$ cat config.mk
export PLATFORM = asap7
export DESIGN_NAME = spi_tx_frame_sched_flat
export DESIGN_NICKNAME = d
export VERILOG_FILES = /design/src/rtl/spi_tx_frame_sched_if.sv /design/src/rtl/spi_tx_frame_sched.sv /design/src/flat_wrapper.sv
export SDC_FILE = /design/constraint.sdc
export NUM_CORES = 1
export LEC_CHECK = 0
export ABC_CLOCK_PERIOD_IN_PS = 620
export BUFFER_PORTS_ARGS = -buffer_cell BUFx2_ASAP7_75t_R
export CORE_MARGIN = 1
export CORE_UTILIZATION = 45
export CORNER = TC
export DETAILED_ROUTE_END_ITERATION = 10
export PLACE_DENSITY = 0.76
export RECOVER_POWER = 50
export SETUP_SLACK_MARGIN = 40.0
export SYNTH_ARGS = -nofsm -noshare
export SYNTH_HDL_FRONTEND = slang
export SYNTH_SLANG_ARGS = --single-unit
$ cat constraint.sdc
# times in ps, capacitances in fF
create_clock -name clock -period 620 [get_ports clock]
set_input_delay 93 -clock clock [delete_from_list [all_inputs] [get_ports clock]]
set_output_delay 93 -clock clock [all_outputs]
set_load 3 [all_outputs]
$ cat src/rtl/spi_tx_frame_sched_if.sv
// spi_tx_frame_sched_if
//   Bus bundle between two framed byte requesters (A, B), the SPI byte
//   serializer and the frame scheduler.
//   Requester side : req_{a,b}_start/len/moment/data/valid in,
//                    req_{a,b}_grant/ready out
//   Serializer side: phy_send_flag, phy_empty in,
//                    phy_idle, phy_send_data/valid, phy_send_momment out
//   Status         : busy, frame_owner, frame_done, frame_err out
//   Modport master = requesters + serializer, slave = scheduler.
interface spi_tx_frame_sched_if #(
    parameter int LEN_W = 8
);
    logic             req_a_start;
    logic [LEN_W-1:0] req_a_len;
    logic [23:0]      req_a_moment;
    logic             req_a_grant;
    logic [7:0]       req_a_data;
    logic             req_a_valid;
    logic             req_a_ready;

    logic             req_b_start;
    logic [LEN_W-1:0] req_b_len;
    logic [23:0]      req_b_moment;
    logic             req_b_grant;
    logic [7:0]       req_b_data;
    logic             req_b_valid;
    logic             req_b_ready;

    logic             phy_idle;
    logic             phy_send_flag;
    logic             phy_empty;
    logic [7:0]       phy_send_data;
    logic             phy_send_valid;
    logic [23:0]      phy_send_momment;

    logic             busy;
    logic             frame_owner;
    logic             frame_done;
    logic             frame_err;

    modport master (
        output req_a_start, req_a_len, req_a_moment, req_a_data, req_a_valid,
        output req_b_start, req_b_len, req_b_moment, req_b_data, req_b_valid,
        output phy_send_flag, phy_empty,
        input  req_a_grant, req_a_ready, req_b_grant, req_b_ready,
        input  phy_idle, phy_send_data, phy_send_valid, phy_send_momment,
        input  busy, frame_owner, frame_done, frame_err
    );

    modport slave (
        input  req_a_start, req_a_len, req_a_moment, req_a_data, req_a_valid,
        input  req_b_start, req_b_len, req_b_moment, req_b_data, req_b_valid,
        input  phy_send_flag, phy_empty,
        output req_a_grant, req_a_ready, req_b_grant, req_b_ready,
        output phy_idle, phy_send_data, phy_send_valid, phy_send_momment,
        output busy, frame_owner, frame_done, frame_err
    );
endinterface

$ cat src/rtl/spi_tx_frame_sched.sv
// spi_tx_frame_sched
//   Frame scheduler and round-robin arbiter for two byte requesters in front
//   of the SPI byte serializer. Latches one pending request per requester,
//   grants a frame, drops phy_idle, feeds one byte per phy_empty window,
//   drains the last byte for TAIL_CYC cycles and holds a GAP_CYC idle gap.
//   Ports: clock, rst (synchronous, active-high), bus (slave modport of
//   spi_tx_frame_sched_if carrying requester, serializer and status signals).
//   Optional: define SPI_TX_SCHED_TIMEOUT_EN to enable a stall watchdog in
//   WAIT_FLAG/XFER that aborts the frame with frame_err after TIMEOUT_CYC.
module spi_tx_frame_sched #(
    parameter int LEN_W       = 8,
    parameter int TAIL_CYC    = 16,
    parameter int GAP_CYC     = 4,
    parameter int TIMEOUT_CYC = 1024
) (
    input logic                 clock,
    input logic                 rst,
    spi_tx_frame_sched_if.slave bus
);
    localparam int TMR_W = $clog2(TAIL_CYC + GAP_CYC + TIMEOUT_CYC + 1);

    typedef enum logic [2:0] {
        S_IDLE, S_ARB, S_WAIT_FLAG, S_XFER, S_DRAIN, S_GAP
    } state_t;

    state_t           state;
    logic             pend_a, pend_b;
    logic [LEN_W-1:0] len_a, len_b;
    logic [23:0]      mom_a, mom_b;
    logic             rr;            // 0: A wins a tie, 1: B wins
    logic [LEN_W-1:0] cnt;
    logic [TMR_W-1:0] tmr;
    logic             drain_armed;

    logic             grant_a_q, grant_b_q, idle_q, busy_q, owner_q;
    logic             send_valid_q, done_q;
    logic [7:0]       send_data_q;
    logic [23:0]      mom_q;

    logic grant_now, pick_b, clr_a, clr_b;
    logic stall_hit, ready_base, hs_a, hs_b;

    // The arbitration decision is taken in IDLE so the grant pulse is
    // visible during the ARB cycle itself.
    assign grant_now = (state == S_IDLE) && (pend_a || pend_b);
    assign pick_b    = pend_b && (!pend_a || rr);
    assign clr_a     = grant_now && !pick_b;
    assign clr_b     = grant_now && pick_b;

`ifdef SPI_TX_SCHED_TIMEOUT_EN
    logic err_q;
    assign stall_hit = ((state == S_WAIT_FLAG) || (state == S_XFER)) &&
                       (tmr == TMR_W'(TIMEOUT_CYC - 1));
    assign bus.frame_err = err_q;
`else
    assign stall_hit     = 1'b0;
    assign bus.frame_err = 1'b0;
`endif

    // Ready is withheld while a byte is being presented so that only one
    // byte goes out per phy_empty window.
    assign ready_base = (state == S_XFER) && bus.phy_empty && !send_valid_q &&
                        (cnt != '0) && !stall_hit;
    assign bus.req_a_ready = ready_base && !owner_q;
    assign bus.req_b_ready = ready_base && owner_q;
    assign hs_a = bus.req_a_valid && bus.req_a_ready;
    assign hs_b = bus.req_b_valid && bus.req_b_ready;

    assign bus.req_a_grant      = grant_a_q;
    assign bus.req_b_grant      = grant_b_q;
    assign bus.phy_idle         = idle_q;
    assign bus.phy_send_data    = send_data_q;
    assign bus.phy_send_valid   = send_valid_q;
    assign bus.phy_send_momment = mom_q;
    assign bus.busy             = busy_q;
    assign bus.frame_owner      = owner_q;
    assign bus.frame_done       = done_q;

    // Pending latches: a start landing on the grant cycle is re-latched.
    always_ff @(posedge clock) begin
        if (rst) begin
            pend_a <= 1'b0;
            pend_b <= 1'b0;
            len_a  <= '0;
            len_b  <= '0;
            mom_a  <= '0;
            mom_b  <= '0;
        end else begin
            if (clr_a) pend_a <= 1'b0;
            if (clr_b) pend_b <= 1'b0;
            if (bus.req_a_start && (bus.req_a_len != '0) && (!pend_a || clr_a)) begin
                pend_a <= 1'b1;
                len_a  <= bus.req_a_len;
                mom_a  <= bus.req_a_moment;
            end
            if (bus.req_b_start && (bus.req_b_len != '0) && (!pend_b || clr_b)) begin
                pend_b <= 1'b1;
                len_b  <= bus.req_b_len;
                mom_b  <= bus.req_b_moment;
            end
        end
    end

    always_ff @(posedge clock) begin
        if (rst) begin
            state        <= S_IDLE;
            rr           <= 1'b0;
            cnt          <= '0;
            tmr          <= '0;
            drain_armed  <= 1'b0;
            grant_a_q    <= 1'b0;
            grant_b_q    <= 1'b0;
            idle_q       <= 1'b1;
            busy_q       <= 1'b0;
            owner_q      <= 1'b0;
            send_valid_q <= 1'b0;
            send_data_q  <= '0;
            mom_q        <= '0;
            done_q       <= 1'b0;
`ifdef SPI_TX_SCHED_TIMEOUT_EN
            err_q        <= 1'b0;
`endif
        end else begin
            grant_a_q    <= 1'b0;
            grant_b_q    <= 1'b0;
            send_valid_q <= 1'b0;
            done_q       <= 1'b0;
`ifdef SPI_TX_SCHED_TIMEOUT_EN
            err_q        <= 1'b0;
            if (stall_hit) begin
                err_q  <= 1'b1;
                done_q <= 1'b1;
                idle_q <= 1'b1;
                tmr    <= '0;
                state  <= S_GAP;
            end else
`endif
            case (state)
                S_IDLE: begin
                    if (grant_now) begin
                        owner_q   <= pick_b;
                        rr        <= !pick_b;
                        grant_a_q <= !pick_b;
                        grant_b_q <= pick_b;
                        cnt       <= pick_b ? len_b : len_a;
                        mom_q     <= pick_b ? mom_b : mom_a;
                        busy_q    <= 1'b1;
                        state     <= S_ARB;
                    end
                end
                S_ARB: begin
                    idle_q <= 1'b0;
                    tmr    <= '0;
                    state  <= S_WAIT_FLAG;
                end
                S_WAIT_FLAG: begin
                    if (bus.phy_send_flag) begin
                        tmr   <= '0;
                        state <= S_XFER;
                    end else begin
                        tmr <= tmr + TMR_W'(1);
                    end
                end
                S_XFER: begin
                    if (hs_a || hs_b) begin
                        send_data_q  <= hs_a ? bus.req_a_data : bus.req_b_data;
                        send_valid_q <= 1'b1;
                        cnt          <= cnt - LEN_W'(1);
                        tmr          <= '0;
                        if (cnt == LEN_W'(1)) begin
                            drain_armed <= 1'b0;
                            state       <= S_DRAIN;
                        end
                    end else begin
                        tmr <= tmr + TMR_W'(1);
                    end
                end
                S_DRAIN: begin
                    // Tail count starts once the serializer has taken the
                    // last byte and reports empty again.
                    if (!drain_armed) begin
                        if (bus.phy_empty && !send_valid_q) begin
                            drain_armed <= 1'b1;
                            tmr         <= '0;
                        end
                    end else if (tmr == TMR_W'(TAIL_CYC - 1)) begin
                        done_q <= 1'b1;
                        idle_q <= 1'b1;
                        tmr    <= '0;
                        state  <= S_GAP;
                    end else begin
                        tmr <= tmr + TMR_W'(1);
                    end
                end
                S_GAP: begin
                    if (tmr == TMR_W'(GAP_CYC - 1)) begin
                        busy_q <= 1'b0;
                        mom_q  <= '0;
                        state  <= S_IDLE;
                    end else begin
                        tmr <= tmr + TMR_W'(1);
                    end
                end
                default: state <= S_IDLE;
            endcase
        end
    end
endmodule

$ cat src/flat_wrapper.sv
// flat-port wrapper written by rule: the top's interface ports become plain ports
module spi_tx_frame_sched_flat 
#(
    parameter int LEN_W       = 8,
    parameter int TAIL_CYC    = 16,
    parameter int GAP_CYC     = 4,
    parameter int TIMEOUT_CYC = 1024
)
  (clock, rst, bus_req_a_start, bus_req_a_len, bus_req_a_moment, bus_req_a_data, bus_req_a_valid, bus_req_b_start, bus_req_b_len, bus_req_b_moment, bus_req_b_data, bus_req_b_valid, bus_phy_send_flag, bus_phy_empty, bus_req_a_grant, bus_req_a_ready, bus_req_b_grant, bus_req_b_ready, bus_phy_idle, bus_phy_send_data, bus_phy_send_valid, bus_phy_send_momment, bus_busy, bus_frame_owner, bus_frame_done, bus_frame_err);
  spi_tx_frame_sched_if #(.LEN_W(LEN_W)) bus_i ();
  input logic clock;
  input logic rst;
  input wire logic [$bits(bus_i.req_a_start)-1:0] bus_req_a_start;
  input wire logic [$bits(bus_i.req_a_len)-1:0] bus_req_a_len;
  input wire logic [$bits(bus_i.req_a_moment)-1:0] bus_req_a_moment;
  input wire logic [$bits(bus_i.req_a_data)-1:0] bus_req_a_data;
  input wire logic [$bits(bus_i.req_a_valid)-1:0] bus_req_a_valid;
  input wire logic [$bits(bus_i.req_b_start)-1:0] bus_req_b_start;
  input wire logic [$bits(bus_i.req_b_len)-1:0] bus_req_b_len;
  input wire logic [$bits(bus_i.req_b_moment)-1:0] bus_req_b_moment;
  input wire logic [$bits(bus_i.req_b_data)-1:0] bus_req_b_data;
  input wire logic [$bits(bus_i.req_b_valid)-1:0] bus_req_b_valid;
  input wire logic [$bits(bus_i.phy_send_flag)-1:0] bus_phy_send_flag;
  input wire logic [$bits(bus_i.phy_empty)-1:0] bus_phy_empty;
  output wire logic [$bits(bus_i.req_a_grant)-1:0] bus_req_a_grant;
  output wire logic [$bits(bus_i.req_a_ready)-1:0] bus_req_a_ready;
  output wire logic [$bits(bus_i.req_b_grant)-1:0] bus_req_b_grant;
  output wire logic [$bits(bus_i.req_b_ready)-1:0] bus_req_b_ready;
  output wire logic [$bits(bus_i.phy_idle)-1:0] bus_phy_idle;
  output wire logic [$bits(bus_i.phy_send_data)-1:0] bus_phy_send_data;
  output wire logic [$bits(bus_i.phy_send_valid)-1:0] bus_phy_send_valid;
  output wire logic [$bits(bus_i.phy_send_momment)-1:0] bus_phy_send_momment;
  output wire logic [$bits(bus_i.busy)-1:0] bus_busy;
  output wire logic [$bits(bus_i.frame_owner)-1:0] bus_frame_owner;
  output wire logic [$bits(bus_i.frame_done)-1:0] bus_frame_done;
  output wire logic [$bits(bus_i.frame_err)-1:0] bus_frame_err;
  assign bus_i.req_a_start = bus_req_a_start;
  assign bus_i.req_a_len = bus_req_a_len;
  assign bus_i.req_a_moment = bus_req_a_moment;
  assign bus_i.req_a_data = bus_req_a_data;
  assign bus_i.req_a_valid = bus_req_a_valid;
  assign bus_i.req_b_start = bus_req_b_start;
  assign bus_i.req_b_len = bus_req_b_len;
  assign bus_i.req_b_moment = bus_req_b_moment;
  assign bus_i.req_b_data = bus_req_b_data;
  assign bus_i.req_b_valid = bus_req_b_valid;
  assign bus_i.phy_send_flag = bus_phy_send_flag;
  assign bus_i.phy_empty = bus_phy_empty;
  assign bus_req_a_grant = bus_i.req_a_grant;
  assign bus_req_a_ready = bus_i.req_a_ready;
  assign bus_req_b_grant = bus_i.req_b_grant;
  assign bus_req_b_ready = bus_i.req_b_ready;
  assign bus_phy_idle = bus_i.phy_idle;
  assign bus_phy_send_data = bus_i.phy_send_data;
  assign bus_phy_send_valid = bus_i.phy_send_valid;
  assign bus_phy_send_momment = bus_i.phy_send_momment;
  assign bus_busy = bus_i.busy;
  assign bus_frame_owner = bus_i.frame_owner;
  assign bus_frame_done = bus_i.frame_done;
  assign bus_frame_err = bus_i.frame_err;
  spi_tx_frame_sched #(.LEN_W(LEN_W), .TAIL_CYC(TAIL_CYC), .GAP_CYC(GAP_CYC), .TIMEOUT_CYC(TIMEOUT_CYC)) u_core (.clock(clock), .rst(rst), .bus(bus_i));
endmodule
# Yosys cells after proc, flatten, opt, wreduce, memory -nomap -nowiden
# Cells that the tools add are included.
[classes]
n_eq_ne = 17
muxes = 41
reduce_logical = 48
add_sub_neg = 2
bitwise_logic = 5
[op_table]
columns = ["operator", "count"]
rows = [
  ["2-to-1 mux 24 bit", 3],
  ["2-to-1 mux 11 bit", 6],
  ["case mux 11 bit (5 select lines)", 1],
  ["case mux 24 bit (2 select lines)", 1],
  ["2-to-1 mux 8 bit", 4],
  ["nonzero test 8 bit", 3],
  ["2-to-1 mux 3 bit", 7],
  ["case mux 3 bit (6 select lines)", 1],
  ["logical AND 1 bit", 16],
  ["case mux 8 bit (2 select lines)", 1],
  ["AND reduction 3 bit", 5],
  ["2-to-1 mux 1 bit", 14],
  ["nonzero test 2 bit", 6],
  ["adder 11 x 1 -> 11 bit, second input constant", 1],
  ["equality test 11 x 2 -> 1 bit, second input constant", 1],
  ["equality test 11 x 4 -> 1 bit, second input constant", 1],
  ["equality test 8 x 1 -> 1 bit, second input constant", 1],
  ["inequality test 2 x 1 -> 1 bit, second input constant", 4],
  ["inequality test 2 bit, second input constant", 4],
  ["subtractor 8 x 1 -> 8 bit, second input constant", 1],
  ["AND reduction 7 bit", 1],
  ["equality test 3 x 2 -> 1 bit, second input constant", 2],
  ["equality test 3 bit, second input constant", 2],
  ["case mux 1 bit (2 select lines)", 3],
  ["10 further kinds", 24],
]
[totals]
out_inout_bits = 42
ff_bits = 129
in_bits = 88

# Logic depth before layout (Yosys ltp)
[logic_depth]
ltp_word = 9
mapped_depth = 10
ltp_nobuf = 6

# Worst setup path before layout
# OpenSTA, ideal clock, no wires.
[synth_path]
path_kind = "input -> register"
start = "input port bus_req_a_len[6]"
end = "register u_core.len_a[0]"
setup_ps = 6.8
path_stages = 8
setup_slack_ps = 296.1
n_path_buf = 2
arrival_ps = 317.1
cell_sequence = "OR4x1 OR5x1 NAND2x1 AO21x1 BUFx3 BUFx3 NAND2x1 OA211x2"
[synth_via]
elab_chain_len = 3
[synth_rtl]
columns = ["element", "line_no", "source"]
rows = [
  ["start, declared", "flat_wrapper.sv:14", "input wire logic [$bits(bus_i.req_a_len)-1:0] bus_req_a_len;"],
  ["nonzero test 8 bit", "spi_tx_frame_sched.sv:91", "if (bus.req_a_start && (bus.req_a_len != '0) && (!pend_a || clr_a)) begin"],
  ["logical AND 1 bit (2 in series)", "spi_tx_frame_sched.sv:91", ""],
  ["end signal, assigned", "spi_tx_frame_sched.sv:93", "len_a <= bus.req_a_len;"],
  ["end, declared", "spi_tx_frame_sched.sv:28", "logic [LEN_W-1:0] len_a, len_b;"],
]
# Every way passes these cells.
# A chain may end at the register's enable or synchronous reset.

# Worst setup path in the final report
[layout_path]
start = "register u_core.state[2]"
end = "output port bus_req_b_ready"
[layout_via]
elab_chain_len = 5
[layout_rtl]
columns = ["element", "line_no", "source"]
rows = [
  ["start, declared", "spi_tx_frame_sched.sv:26", "state_t state;"],
  ["start signal, assigned", "spi_tx_frame_sched.sv:106", "state <= S_IDLE;"],
  ["start signal, assigned", "spi_tx_frame_sched.sv:148", "state <= S_ARB;"],
  ["start signal, assigned", "spi_tx_frame_sched.sv:154", "state <= S_WAIT_FLAG;"],
  ["equality test 3 x 2 -> 1 bit", "spi_tx_frame_sched.sv:62", "assign ready_base = (state == S_XFER) && bus.phy_empty && !send_valid_q &&"],
  ["logical AND 1 bit (3 in series)", "spi_tx_frame_sched.sv:62", ""],
  ["logical AND 1 bit", "spi_tx_frame_sched.sv:65", "assign bus.req_b_ready = ready_base && owner_q;"],
  ["end, declared", "flat_wrapper.sv:28", "output wire logic [$bits(bus_i.req_b_ready)-1:0] bus_req_b_ready;"],
]
# Every way passes these cells.

==> qor.csv <==
metric,value,unit
via count,6573,
final worst path period share,78.4,%
I/O pin count,130,
Setup WS pre-CTS,192,ps
Max VDD drop,2750,uV
maxcap violations,0,
Final min period,486,ps
final setup TNS,0,ps
CP arrival,393,ps
"Seq/Total Area, Yosys",40.7,%
die area,267,um^2
final setup fails,0,
CTS Hold Bufs,0,
vias in the first global route,6117,
RSZ-0062 raised after global routing,false,
Skew-Pair Late Insertion Delay,84,ps
Resized Gates After CTS,0,
total wire length,1810,um
Setup Buffers After CTS,0,
row cnt,52,
"Area growth, synth to finish",15.6,%
top post-synthesis cells by area,"DFFHQNx1 (41%), OA211x2 (10%), NAND2x1 (7.7%)",
worst setup margin,134,ps
Die Span X,16.3,um
share of layout cells above drive strength 1,43.6,%
WHS,39.9,ps
endpoint class of the critical path,output port,
router iterations before antenna repair,3,
Startpoint Class,flip-flop,
synthesized instance count,700,
slowest CP cell,DFFHQNx1,
final number of hold-violating endpoints,0,
synthesized area per cell,0.132,um^2
Root Driver,BUFx4,
Nets,891,
final instance area,107,um^2
Starting DRT DRC Count,181,
fill count,1027,
Worst Hold Class,input port to flip-flop,
outcome,"finished, final reports clean",
TritonCTS buffer count,17,
IO Port Bufs,128,
largest net degree at the start of global routing,65,
Placer Congestion,0.526,
dpl cell area,101,um^2
total number of yosys warnings,1,
Slew @ Worst Pin,249,ps
DRC,0,
crit path kind,flip-flop to output port,
Ant. Diodes,0,
Yosys top cell area share,40.7,%
antenna-violating nets left,0,
first-pass GRT wire length,2910,um
number of synthesized register bits,129,
ys async rst share,0,%
gr usage total,8.34,%
CP peak stage delay,97,ps
Yosys top cell by area,DFFHQNx1,
Max Clk Rate,2060,MHz
power per cell area,8330,mW/mm^2
DP Wirelength,1250,um
routed len/inst,1.97,um
Synth Cell Area,92.5,um^2
H-tree Lvls,4,
Clock Sinks,129,
clk slew on worst S/H paths,15,ps
Leak,0.0941,uW
Slew Limit Fails,0,
Final Skew,6.17,ps
"count leader, synth",DFFHQNx1,
syn_nets,788,
"buffers from clock root to sink, at most",2,
Slew HR,22.3,%
most common library cells after synthesis,"DFFHQNx1 (129), NAND2x1 (81), OA211x2 (79)",
vias per cell,7.14,
core area,201,um^2
Netlist cell types,43,
Congestion Overflow GR,0,
Initial Utilization,46.0,%
CP cell instances,INVx1 -> OR3x1 -> OR3x1 -> INVx1 -> BUFx2,
die height,16.3,um
CTS tree,done,
Main synth FF type,DFFHQNx1,
"critical path fanouts, max",15,
CP required,527,ps
==> state kept, by name, summed over array words and instances (netlist names), 3 cells and up <==
name and cells:
u_core.bus.phy_send_momment 24, u_core.mom_a 24, u_core.mom_b 24, u_core.tmr 11, u_core.bus.phy_send_data 8, u_core.cnt 8
u_core.len_a 8, u_core.len_b 8, u_core.state 3
==> layout make-up <==
cell class	count	area [um^2]	area share, %
clock buffers	24	4.91	4.60
clock inverters	8	0.933	0.873
inverters	64	2.81	2.63
multi-input cells	454	47.4	44.3
flip-flops and latches	129	37.6	35.2
well taps	104	3.03	2.84
tie cells	1	0.0437	0.0409
repair buffers	136	10.2	9.52
==> power by group <==
group          switching [uW]  internal (uW)  total, uW
Combinational             152            126        278
Sequential               31.3            303        335
Clock                     108            171        278
Total                     290            600        891
==> worst max-delay path, delay by kind of cell, from the launching register on <==
| kind | cells | cell delay, ps |
|---|---|---|
| and+or+nand+nor | 2 | 124 |
| DFF | 1 | 97 |
| buffers and inverters | 3 | 85 |
==> worst paths after layout <==
check                                           from               end  slack [ps]  depth (start not counted)
worst min register to register         u_core.cnt[7]     u_core.cnt[7]          64                          1
worst min-delay path            bus_req_a_moment[18]  u_core.mom_a[18]          40                          2
worst max-delay path                 u_core.state[2]   bus_req_b_ready         134                          5
worst max register to register       u_core.state[2]   u_core.mom_a[7]         177                          7
==> cells in the final DEF, fill, tap and decap left out, drive strengths merged, types with 6 or more instances in the layout <==
| cell | instances |
|---|---|
| AND2 | 64 |
| AND3 | 15 |
| AND4 | 9 |
| AO21 | 49 |
| AOI21 | 7 |
| BUF | 160 |
| DFFHQN | 129 |
| INV | 71 |
| NAND2 | 82 |
| NOR2 | 19 |
| OA21 | 8 |
| OA211 | 79 |
| OAI22 | 26 |
| OR2 | 17 |
| OR3 | 20 |
| OR4 | 6 |
| OR5 | 13 |
==> cell families (layout without fill, tap and decap cells) <==
group | Yosys count | count (layout) | share of synthesized area, %
AO/OA/AOI/OAI | 195 | 195 | 24.7
XOR/XNOR | 3 | 3 | 0.520
flip-flops | 129 | 129 | 40.7
buffers and inverters | 116 | 232 | 8.01
other | 1 | 1 | 0.0473
AND/OR/NAND/NOR | 256 | 256 | 26.1
==> through the flow <==
| step | utilization, % | power [uW] | std cells |
|---|---|---|---|
| 4_1_cts | 53.3 | 895 | 920 |
| 3_3_place_gp | 50.2 | 619 | 886 |
| 3_5_place_dp | 50.4 | 621 | 888 |
| 5_1_grt | 53.2 | 917 | 920 |
| 6_report | 53.2 | 891 | 920 |
| 2_1_floorplan | - | 591 | 700 |
==> routing by layer <==
metal	up-vias	wire length, um	track usage, %
M2	3498	744	19.6
M6	0	0	0
M1	2655	-	-
M4	76	169	3.35
M3	344	815	15.1
M5	0	80	2.91
M7	-	0	0
Note: power is estimated with default switching activity, not from simulation.
